## src/rtl/q_engs_disp.sv

```systemverilog
// Round-robin command dispatcher and response collector for an array of ENGINES_N engines.
// Optional Q_ENGS_DISP_STATS_EN adds saturating dispatch/stall counters (stat_disp_cnt, stat_stall_cnt).
module q_engs_disp #(
  parameter int ENGINES_N = 4,
  parameter int CMD_W     = 32,
  parameter int RSP_W     = 32,
  localparam int IDX_W    = $clog2(ENGINES_N)
) (
  input  logic                         clk,
  input  logic                         rst,
  input  logic                         cmd_vld,
  output logic                         cmd_rdy,
  input  logic [CMD_W-1:0]             cmd_data,
  input  logic [ENGINES_N-1:0]         eng_en,
  output logic [ENGINES_N-1:0]         eng_req_vld,
  output logic [CMD_W-1:0]             eng_req_data,
  input  logic [ENGINES_N-1:0]         eng_rsp_vld,
  input  logic [ENGINES_N*RSP_W-1:0]   eng_rsp_data,
  output logic [ENGINES_N-1:0]         eng_rsp_rdy,
  output logic                         rsp_vld,
  input  logic                         rsp_rdy,
  output logic [RSP_W-1:0]             rsp_data,
  output logic [IDX_W-1:0]             rsp_eng,
  output logic                         idle,
  output logic                         err
`ifdef Q_ENGS_DISP_STATS_EN
  ,
  output logic [31:0]                  stat_disp_cnt,
  output logic [31:0]                  stat_stall_cnt
`endif
);

  typedef struct packed {
    logic             found;
    logic [IDX_W-1:0] idx;
  } pick_t;

  // First set bit of vec, scanning upward from ptr with wrap at ENGINES_N.
  function automatic pick_t rr_pick(input logic [ENGINES_N-1:0] vec, input logic [IDX_W-1:0] ptr);
    pick_t            p;
    logic [IDX_W-1:0] j;
    logic             hit;
    p.found = 1'b0;
    p.idx   = '0;
    for (int k = 0; k < ENGINES_N; k++) begin
      j       = IDX_W'((int'(ptr) + k) % ENGINES_N);
      hit     = vec[j] & ~p.found;
      p.idx   = hit ? j : p.idx;
      p.found = p.found | vec[j];
    end
    return p;
  endfunction

  function automatic logic [IDX_W-1:0] next_idx(input logic [IDX_W-1:0] i);
    return IDX_W'((int'(i) + 1) % ENGINES_N);
  endfunction

  function automatic logic [ENGINES_N-1:0] onehot(input logic [IDX_W-1:0] i);
    return {{(ENGINES_N-1){1'b0}}, 1'b1} << i;
  endfunction

  logic [ENGINES_N-1:0] busy_r;
  logic [ENGINES_N-1:0] eng_req_vld_r;
  logic [ENGINES_N-1:0] ack_q_r;
  logic [IDX_W-1:0]     disp_ptr_r;
  logic [IDX_W-1:0]     rsp_ptr_r;
  logic [IDX_W-1:0]     rsp_eng_r;
  logic [CMD_W-1:0]     eng_req_data_r;
  logic [RSP_W-1:0]     rsp_data_r;
  logic                 rsp_vld_r;
  logic                 err_r;

  logic [ENGINES_N-1:0] elig_s;
  logic [ENGINES_N-1:0] cand_s;
  logic [ENGINES_N-1:0] ack_s;
  logic [ENGINES_N-1:0] busy_nxt_s;
  logic [ENGINES_N-1:0] spur_s;
  logic [RSP_W-1:0]     rsp_slice_s;
  pick_t                disp_pick_s;
  pick_t                rsp_pick_s;
  logic                 cmd_rdy_s;
  logic                 disp_fire_s;
  logic                 out_free_s;
  logic                 rsp_fire_s;

  // Dispatch/collection selection, busy next-state and protocol-error detection.
  always_comb begin
    elig_s      = eng_en & ~busy_r;
    cmd_rdy_s   = |elig_s;
    disp_pick_s = rr_pick(elig_s, disp_ptr_r);
    disp_fire_s = cmd_vld & cmd_rdy_s;
    out_free_s  = ~rsp_vld_r | rsp_rdy;
    // The engine acked last cycle may still show valid; never pick it twice.
    cand_s      = eng_rsp_vld & busy_r & ~ack_q_r;
    rsp_pick_s  = rr_pick(cand_s, rsp_ptr_r);
    rsp_fire_s  = out_free_s & rsp_pick_s.found & ~rst;
    ack_s       = rsp_fire_s ? onehot(rsp_pick_s.idx) : {ENGINES_N{1'b0}};
    busy_nxt_s  = (busy_r | (disp_fire_s ? onehot(disp_pick_s.idx) : {ENGINES_N{1'b0}})) & ~ack_s;
    spur_s      = eng_rsp_vld & ((~busy_r & ~ack_q_r) | eng_req_vld_r);
    rsp_slice_s = eng_rsp_data[rsp_pick_s.idx * RSP_W +: RSP_W];
  end

  // Engine state, dispatch strobe, output register and sticky error.
  always_ff @(posedge clk) begin
    if (rst) begin
      busy_r         <= '0;
      eng_req_vld_r  <= '0;
      ack_q_r        <= '0;
      disp_ptr_r     <= '0;
      rsp_ptr_r      <= '0;
      rsp_eng_r      <= '0;
      eng_req_data_r <= '0;
      rsp_data_r     <= '0;
      rsp_vld_r      <= 1'b0;
      err_r          <= 1'b0;
    end else begin
      busy_r        <= busy_nxt_s;
      eng_req_vld_r <= disp_fire_s ? onehot(disp_pick_s.idx) : {ENGINES_N{1'b0}};
      ack_q_r       <= ack_s;
      err_r         <= err_r | (|spur_s);
      if (disp_fire_s) begin
        eng_req_data_r <= cmd_data;
        disp_ptr_r     <= next_idx(disp_pick_s.idx);
      end
      if (rsp_fire_s) begin
        rsp_vld_r  <= 1'b1;
        rsp_data_r <= rsp_slice_s;
        rsp_eng_r  <= rsp_pick_s.idx;
        rsp_ptr_r  <= next_idx(rsp_pick_s.idx);
      end else if (out_free_s) begin
        rsp_vld_r  <= 1'b0;
      end
    end
  end

  assign cmd_rdy      = cmd_rdy_s;
  assign eng_req_vld  = eng_req_vld_r;
  assign eng_req_data = eng_req_data_r;
  assign eng_rsp_rdy  = ack_s;
  assign rsp_vld      = rsp_vld_r;
  assign rsp_data     = rsp_data_r;
  assign rsp_eng      = rsp_eng_r;
  assign idle         = ~(|busy_r) & ~rsp_vld_r;
  assign err          = err_r;

`ifdef Q_ENGS_DISP_STATS_EN
  logic [31:0] disp_cnt_r;
  logic [31:0] stall_cnt_r;

  // Saturating counters of accepted commands and stalled command cycles.
  always_ff @(posedge clk) begin
    if (rst) begin
      disp_cnt_r  <= 32'd0;
      stall_cnt_r <= 32'd0;
    end else begin
      if (disp_fire_s && (disp_cnt_r != 32'hFFFF_FFFF)) begin
        disp_cnt_r <= disp_cnt_r + 32'd1;
      end
      if (cmd_vld && !cmd_rdy_s && (stall_cnt_r != 32'hFFFF_FFFF)) begin
        stall_cnt_r <= stall_cnt_r + 32'd1;
      end
    end
  end

  assign stat_disp_cnt  = disp_cnt_r;
  assign stat_stall_cnt = stall_cnt_r;
`endif

endmodule

```

## config.mk

```make
export PLATFORM = ihp-sg13g2
export DESIGN_NAME = q_engs_disp
export DESIGN_NICKNAME = d
export VERILOG_FILES = /design/src/rtl/q_engs_disp.sv
export SDC_FILE = /design/constraint.sdc
export NUM_CORES = 1
export LEC_CHECK = 0
export ABC_AREA = 1
export ABC_CLOCK_PERIOD_IN_PS = 1800
export BUFFER_PORTS_ARGS = -buffer_cell sg13g2_buf_2
export CAP_MARGIN = 10
export CORE_AREA = 30 30 168 171
export DETAILED_ROUTE_END_ITERATION = 6
export DIE_AREA = 0 0 198 201
export HOLD_SLACK_MARGIN = 0.05
export PLACE_DENSITY_LB_ADDON = 0.08
export SLEW_MARGIN = 10
export SYNTH_ARGS = -nofsm -noshare
export SYNTH_HDL_FRONTEND = slang
export SYNTH_SLANG_ARGS = --single-unit
```

## constraint.sdc

```tcl
create_clock -name clk -period 1.8 [get_ports clk]
set_input_delay 0.09 -clock clk [delete_from_list [all_inputs] [get_ports clk]]
set_output_delay 0.09 -clock clk [all_outputs]
set_load 0.01 [all_outputs]
```

; Word level (Yosys, flattened, before mapping)
; Cells that the tools add are included.
; Widths: inputs -> output; s select.
[totals]
out_inout_bits = 78
register_bits = 84
[op_classes]
n_addsub = 8
magnitude_cmp = 8
reduce_logical = 4
bitwise_logic = 37
shift = 3
n_mux = 28
[ops]
columns = cell, count
row1 = $shiftx 128x8->32, 1
row2 = $and 4x4->4, 6
row3 = $lt 2x3->1 const B, 8
row4 = $bmux 1 s2, 8
row5 = $mux 2, 8
row6 = $not 4->4, 3
row7 = $reduce_or 4->1, 3
row8 = $and 1x1->1, 10
row9 = $mux 1, 10
row10 = $not 1->1, 9
row11 = $add 2x1->2 const B, 4
row12 = $add 2x2->2 const B, 4
row13 = $mux 4, 2
row14 = $or 4x4->4, 2
row15 = $shl 1x2->4 const A, 2
row16 = $or 1x1->1, 7
row17 = $reduce_bool 2->1, 1

; Longest topological paths before layout
; Gate-level depths: netlist (run 1).
[depth]
word_depth = 13
ltp_mapped = 15
depth_no_buf = 15

; Worst setup path after synthesis (run 1)
; No wires, ideal clock.
[synth_path]
kind = register to register
start = register rsp_ptr_r[0]
end = register rsp_data_r[3], in the netlist rsp_data[3]
period_less_slack_ns = 1.445
t_required_ns = 1.679
setup_time_ns = 0.121
path_stages_with_launch = 15
arrival_time_ns = 1.323
setup_slack_ns = 0.355
cell_sequence = dfrbpq_1 buf_8 xor2_1 nand3b_1 nand2_2 nor2_2 nand3_1 nand2_1 nand2_2 nor2_2 buf_8 nand2_1 nand2_1 nor3_1 nor2b_1
[synth_between]
elab_chain_cells = 9
elab_cells_between_ends = 27
cone_classes = add/sub (3) / shift (1) / mux (12) / bitwise (11)
[synth_lines]
columns = element, line
row1 = from (decl), 66  ; logic [IDX_W-1:0] rsp_ptr_r;
row2 = from (signal assigned), 129  ; rsp_ptr_r <= next_idx(rsp_pick_s.idx);
row3 = $add 2x1->2, 46  ; j = IDX_W'((int'(ptr) + k) % ENGINES_N);
row4 = $bmux 1 s2, "47, 49"
row5 = $mux 1 (not written as such), "47, 49"
row6 = $or 1x1->1, 49  ; p.found = p.found | vec[j];
row7 = $not 1->1 / $or 1x1->1 (equally long branches), "47, 49"
row8 = $and 1x1->1 / $not 1->1 (equally long branches), 47  ; hit = vec[j] & ~p.found;
row9 = $mux 2 / $and 1x1->1 (equally long branches), "48, 47"
row10 = $mux 2, 48  ; p.idx = hit ? j : p.idx;
row11 = $shiftx 128x8->32, 100  ; rsp_slice_s = eng_rsp_data[rsp_pick_s.idx * RSP_W +: RSP_W];
row12 = to (signal assigned), 127  ; rsp_data_r <= rsp_slice_s;
row13 = to (decl), 69  ; logic [RSP_W-1:0] rsp_data_r;
; Several ways; a longest one is shown, not always the timed one. The select of a mux whose other input is x is not followed.
; A chain may end at the register's enable or synchronous reset.

; Final worst setup path (run 1)
[layout_path]
start = register rsp_ptr_r[0]
end = output eng_rsp_rdy[1]
[layout_between]
elab_chain_cells = 10
elab_cells_between_ends = 28
cone_classes = add/sub (3) / shift (1) / mux (13) / bitwise (11)
[layout_lines]
columns = element, line
row1 = $add 2x1->2, 46
row2 = $bmux 1 s2, "47, 49"
row3 = $mux 1 (not written as such), "47, 49"
row4 = $or 1x1->1, 49
row5 = $not 1->1 / $or 1x1->1 (equally long branches), "47, 49"
row6 = $and 1x1->1 / $not 1->1 (equally long branches), 47
row7 = $mux 2 / $and 1x1->1 (equally long branches), "48, 47"
row8 = $mux 2, 48
row9 = $shl 1x2->4, 59  ; return {{(ENGINES_N-1){1'b0}}, 1'b1} << i;
row10 = $mux 4 (*), 97  ; ack_s = rsp_fire_s ? onehot(rsp_pick_s.idx) : {ENGINES_N{1'b0}};
row11 = to (decl), 19  ; output logic [ENGINES_N-1:0] eng_rsp_rdy,
; Every way passes the cells marked *; elsewhere a longest branch is shown, timed or not. The select of a mux whose other input is x is not followed.

==> qor.txt, run 1 <==
Design Area, Final = 14370 um^2
syn avg cell area = 13.06 um^2
maximum number of pins on one net before global-route repair = 17
Final setup viols = 0
clock tree buffer depth = 2
DR vias = 6015
Worst Hold Class = primary input to flip-flop
port bufs = 249
crit path max-delay cell type = dfrbpq_2
Num CTS Buffers = 17
worst-margin pin slew = 0.2514 ns
Fin. Hold Viols = 0
CP Launch Type = flip-flop
leakage power = 408.7 nW
worst-path fanout max = 6
Antenna Cells = 0
Starting Density = 0.4827
Worst Clk Skew = 0.005608 ns
yosys warns = 1
ANT nets after route = 0
total track usage = 0.09505
HPWL Detailed = 23330 um
Cell Chain, Critical Path = xor2_1 > buf_2 > nand3_1 > o21ai_1 > nand3b_1 > nand3_1 > buf_8 > buf_16 > nor2_2 > inv_2 > nor2_2 > buf_2
fin crit share = 0.9919
first-pass iteration count of the detailed router = 5
vias in the first global route = 6105
Tmin final = 1.785 ns
P&R area growth vs syn = 54.55%
Max Slew Vio Count = 0
synth unique cells = 27
die span in x = 198 um
clk sinks = 84
Final nets = 1340
post-placement setup slack = 0.05091 ns
Die ar. = 39800 um^2
drt total wl = 29100 um
worst vdd ir = 15.96 mV
Synth Register Bits = 84
Crit Path Category = flip-flop to output pin
fill count = 942
CP startpoint = rsp_ptr_r[0]
GRT overflow = 0
starting DRC count in detailed routing = 383
failing checks = max-fanout violations
I/O Pins = 250
Reg clk slew, reported paths = 0.03 ns
hold path start = eng_rsp_data[113]
core area = 19270 um^2
Critical Path Sink Type = output pin
proportion of layout cells with a drive suffix above 1 = 0.2937
Post-DP Area = 12460 um^2
initial antenna violation count = 0
Reg2Reg Launch Point = ack_q_r[2]
RSZ-0062 raised after global routing = true
sequential share of the synthesized area = 0.4425
Primary FF master, synth = dfrbpq_1
Setup TNS = 0 ns
maximum clock rate = 0.5601 GHz
detail-routed net length per standard cell = 24.70 um
max-fanout violation count = 1
Post-Syn Instances = 712
first-pass GRT wire length = 41860 um
Rel. slew slack = 0.8997
DRC violations left = 0
RePlAce Congestion = 0.6271
Worst EP required = 1.71 ns
CTS tree = built
maximum cell stage delay along the critical path = 0.21 ns
row count = 37
htree depth = 4
Taps Inserted = 0
Cell Area, Synth = 9301 um^2
max cap viols = 0
Setup WS post-layout = 0.01454 ns
CTS root buffer = buf_8
WP data arrival = 1.70 ns
vias per cell = 5.106
Clk Latency, worst-skew pair = 0.29 ns
Power per Cell Area = 778.0 nW/um^2
outcome = complete, but fails checks
Die H = 201 um
## power breakdown
group | switching (mW) | internal [mW] | total (mW)
clock network | 0.618 | 1.35 | 1.97
registers | 0.152 | 3.17 | 3.32
logic | 3.27 | 2.63 | 5.90
## metal layers
layer   routed length, um  up-vias  track usage
Metal5                 36        -            0
Metal4                944        4    0.0007932
Metal3              12480      139       0.1510
Metal2              15640     2640       0.2382
Metal1                  -     3232            -
## kinds of logic (layout without fill, tap and decap cells)
kind of cell | count (synthesis) | count (layout) | share of synthesized area
xor+xnor | 2 | 2 | 0.003121
buf+inv | 138 | 521 | 0.1050
compound gates | 119 | 119 | 0.1169
simple gates | 367 | 367 | 0.3299
flops | 84 | 84 | 0.4425
other cells | 1 | 84 | 0.0007803
mux | 1 | 1 | 0.001951
## layout by cell type, fill, tap and decap left out, drive strengths merged
cell	n
xor2	1
nand2	136
mux2	1
nand2b	3
xnor2	1
tiehi	84
a21oi	78
inv	100
nand3b	3
buf	385
o21ai	40
nor2	28
nor4	1
dlygate4sd3	36
nand3	115
and2	2
a22oi	1
nor2b	35
nor3	43
dfrbpq	84
nand4	1
## stage by stage
| step | total power [mW] | util | cells | hold WS (ns) |
|---|---|---|---|---|
| after floorplan | 6.708 | - | 795 | 0.2285 |
| after global placement | 8.437 | 0.6468 | 1081 | 0.2755 |
| after detailed placement | 8.471 | 0.6468 | 1081 | 0.2785 |
| after CTS | 10.64 | 0.7242 | 1154 | 0.05231 |
| after global routing | 11.94 | 0.7460 | 1178 | 0.07157 |
| final | 11.18 | 0.7460 | 1178 | 0.06667 |
## synthesized netlist by cell type, types with 4 or more instances
cell type,n,share of area
buf_4,7,0.011
dfrbpq_1,84,0.44
buf_2,8,0.0078
a21oi_1,77,0.075
inv_1,86,0.050
nand2_1,133,0.10
nor2_1,25,0.020
nand3_1,115,0.11
nor3_1,43,0.042
buf_8,4,0.010
buf_1,31,0.024
nor2b_1,35,0.034
o21ai_1,40,0.039
## critical path, delay by kind of cell, from the launching register on
family | cells | cell delay [ns]
XOR/XNOR | 1 | 0.19
flip-flops | 1 | 0.21
AO/OA/AOI/OAI | 1 | 0.08
AND/OR/NAND/NOR | 5 | 0.45
buffers and inverters | 5 | 0.48
## sequential cells by signal, summed over array words and instances, names as in the netlist
signal / flops
disp_ptr_r: 2
rsp_ptr_r: 2
rsp_eng: 2
busy_r: 4
ack_q_r: 4
rsp_data: 32
eng_req_data: 32
eng_req_vld: 4
rsp_vld: 1
err: 1
## final cells by class
class / count / area [um^2] / area share
multi-input cells: 489 / 4333 / 0.3014
flip-flops and latches: 84 / 4121 / 0.2867
clock buffers: 17 / 749.3 / 0.05213
clock inverters: 12 / 65.32 / 0.004544
tie cells: 84 / 609.6 / 0.04241
repair buffers: 404 / 4008 / 0.2788
inverters: 88 / 488.1 / 0.03396
## path summary, 6_finish.rpt
| check | slack [ns] | to | cells past startpoint |
|---|---|---|---|
| setup reg to reg | 0.07 | rsp_data[31] | 19 |
| hold reg to reg | 0.29 | eng_req_data[25] | 2 |
| hold / removal | 0.07 | rsp_data[17] | 5 |
| setup / recovery | 0.01 | eng_rsp_rdy[1] | 12 |
## repair_timing
action	in CTS	in global routing
hold buffers	36	0
setup buffers	9	25
resized for setup	8	47
setup endpoints to repair	5	37
endpoints found under the hold margin	36	0
pin swaps	4	17
(Power assumes the default switching activity.)
==> run 2, diff against run 1 <==
- ABC_AREA: 1 -> default
- CORE_AREA: 30 30 168 171 -> 30 30 163 166
- DIE_AREA: 0 0 198 201 -> 0 0 193 196
==> run 2 against run 1 <==
Net effect:
- the flow still finishes with violations (max-fanout violations)
- global-route usage up 1.9 points
- sequential share of layout area rose by 0.17 points
- first-iteration DRC count grew 50%
- area after synthesis fell by 11%
- wire length is 16% higher
- total power decreased by 52%
- final cell count down 12%
- register-to-register slack barely moved
- synthesized cell count shrank 31%
- count of clock-buffer cells in the layout unchanged
- clock skew decreased by 0.0014 ns
- highest routed layer unchanged
==> qor.txt, run 2 <==
outcome = complete, but fails checks
failing checks = max-fanout violations
Setup TNS = 0 ns
cell depth of the worst hold path = 4
Critical Path Sink Type = flip-flop
worst vdd ir = 7.604 mV
clk sinks = 84
DR vias = 5996
yosys warns = 1
crit path max-delay cell type = nand3b_1
leakage power = 346.1 nW
core area = 17530 um^2
GRT overflow = 0
fill count = 641
Worst Reg-to-Reg Cells = 8
fin crit share = 0.9548
Fin. Hold Viols = 0
largest area contributor in the netlist = dfrbpq_1
Die H = 196 um
Cell Chain, Critical Path = nand3b_1 > nand4_1 > nor2b_2 > buf_1 > buf_1 > and3_1 > a221oi_1 > a21oi_1
CP Launch Type = flip-flop
vias per cell = 5.793
proportion of layout cells with a drive suffix above 1 = 0.2773
Worst Hold Class = primary input to flip-flop
Synth Register Bits = 84
worst-path fanout max = 8
starting DRC count in detailed routing = 573
die span in x = 193 um
row count = 35
syn avg cell area = 16.96 um^2
most frequent cells in the layout = buf_2 (260), dlygate4sd3_1 (153), dfrbpq_1 (84), tiehi (84), a21oi_1 (73)
htree depth = 4
Top cell by count, worst path = buf_1
Worst Clk Skew = 0.004176 ns
area of the multi-input gates = 3672 um^2
CTS root buffer = buf_4
Worst EP required = 2.00 ns
vias in the first global route = 5932
Rel. slew slack = 0.9022
top cell type's share of synthesized area = 0.4951
max cap viols = 0
sequential share of the synthesized area = 0.4951
Crit Path Category = flip-flop to flip-flop
Tmin final = 1.719 ns
worst-margin pin slew = 0.2452 ns
Antenna Cells = 0
Power per Cell Area = 375.0 nW/um^2
drt total wl = 33700 um
RSZ-0062 raised after global routing = true
initial antenna violation count = 0
Primary FF master, synth = dfrbpq_1
Taps Inserted = 0
fin util = 0.8142
count leader, synth = dfrbpq_1
leading cell types by count after synthesis = dfrbpq_1 (84), a21oi_1 (73), nand2_1 (71)
hold slack = 0.06937 ns
total track usage = 0.1141
Reg clk slew, reported paths = 0.04 ns
DRC violations left = 0
Max Slew Vio Count = 0
port bufs = 249
CTS tree = built
maximum number of pins on one net before global-route repair = 17
post-placement setup slack = 0.1312 ns
Setup WS post-layout = 0.08135 ns
FF+latch area = 4115 um^2
ANT nets after route = 0
first-pass iteration count of the detailed router = 4
maximum clock rate = 0.5819 GHz
HPWL Detailed = 22210 um
Final setup viols = 0
synth unique cells = 28
most common cell after layout, fill and taps aside = buf_2
maximum cell stage delay along the critical path = 0.23 ns
first-pass GRT wire length = 47160 um
RePlAce Congestion = 0.6261
Clk Latency, worst-skew pair = 0.34 ns
WP data arrival = 1.91 ns
clock tree buffer depth = 2
I/O Pins = 250
P&R area growth vs syn = 71.69%
Final nets = 1197
largest cells by area after synthesis = dfrbpq_1 (50%), a21oi_1 (8.0%), mux2_1 (7.2%), nand2_1 (6.2%), a221oi_1 (6.1%)
detail-routed net length per standard cell = 32.56 um
Die ar. = 37830 um^2
Starting Density = 0.4742
Cell Area, Synth = 8312 um^2
power consumption = 5.351 mW
Post-Syn Instances = 490
max-fanout violation count = 1
Num CTS Buffers = 17
[run 2: cell types whose count changed after synthesis, moves of 23 or more]
| cell | previous run | this run |
|---|---|---|
| mux2_1 | 1 | 33 |
| inv_1 | 86 | 6 |
| a221oi_1 | 0 | 35 |
| nor2b_1 | 35 | 4 |
| nand3_1 | 115 | 2 |
| nand2_1 | 133 | 71 |
| nor2_1 | 25 | 48 |
| and3_1 | 0 | 32 |
| o21ai_1 | 40 | 6 |
| nor3_1 | 43 | 10 |
[run 2: power by group]
part           switching [mW]  internal, mW
Sequential             0.0947          2.84
Combinational           0.566         0.644
Clock                   0.517         0.690
[run 2: timing repair]
action | 4_1_cts | 5_1_grt
endpoints found under the setup margin | 0 | 19
endpoints found under the hold margin | 67 | 1
setup buffers | 0 | 11
hold buffers | 151 | 2
gates resized for setup | 0 | 4
[run 2: area by class of cell]
class | count | share of cell area
Timing Repair Buffer | 477 | 0.3772
Sequential cell | 84 | 0.2884
Multi-Input combinational cell | 355 | 0.2573
Tie cell | 84 | 0.04272
Clock buffer | 17 | 0.02746
Clock inverter | 12 | 0.004577
Inverter | 6 | 0.002289
[run 2: cells by family (layout without fill, tap and decap cells)]
kind of cell	after synthesis	in the layout	share of synthesized area
simple gates	200	200	0.2104
xor+xnor	1	1	0.001746
compound gates	121	121	0.1574
other cells	1	84	0.0008732
mux	33	33	0.07204
flops	84	84	0.4951
buf+inv	50	512	0.06243
[run 2: stage by stage]
step	area [um^2]	cells
2_1_floorplan	8914	573
3_3_place_gp	11210	842
3_5_place_dp	11210	842
4_1_cts	14130	1022
5_1_grt	14270	1035
6_report	14270	1035
[run 2: per-layer routing]
layer / track usage / up-vias / routed length, um
Metal5: 0 / - / 22
Metal4: 0.01720 / 6 / 3287
Metal3: 0.1701 / 440 / 14070
Metal2: 0.2816 / 2750 / 16320
Metal1: - / 2800 / -
[run 2: worst max-delay path: cells and delay by family (launching register included)]
kind,cells,cell delay (ns)
AO/OA/AOI/OAI,2,0.20
flip-flops,1,0.19
AND/OR/NAND/NOR,4,0.76
buffers and inverters,2,0.42
[run 2: worst paths after layout]
check / from / to / slack (ns)
setup / recovery: ack_q_r[0] / rsp_data[0] / 0.08
hold / removal: eng_rsp_data[69] / rsp_data[5] / 0.07
setup reg to reg: ack_q_r[0] / rsp_data[0] / 0.08
hold reg to reg: eng_req_data[30] / eng_req_data[30] / 0.30
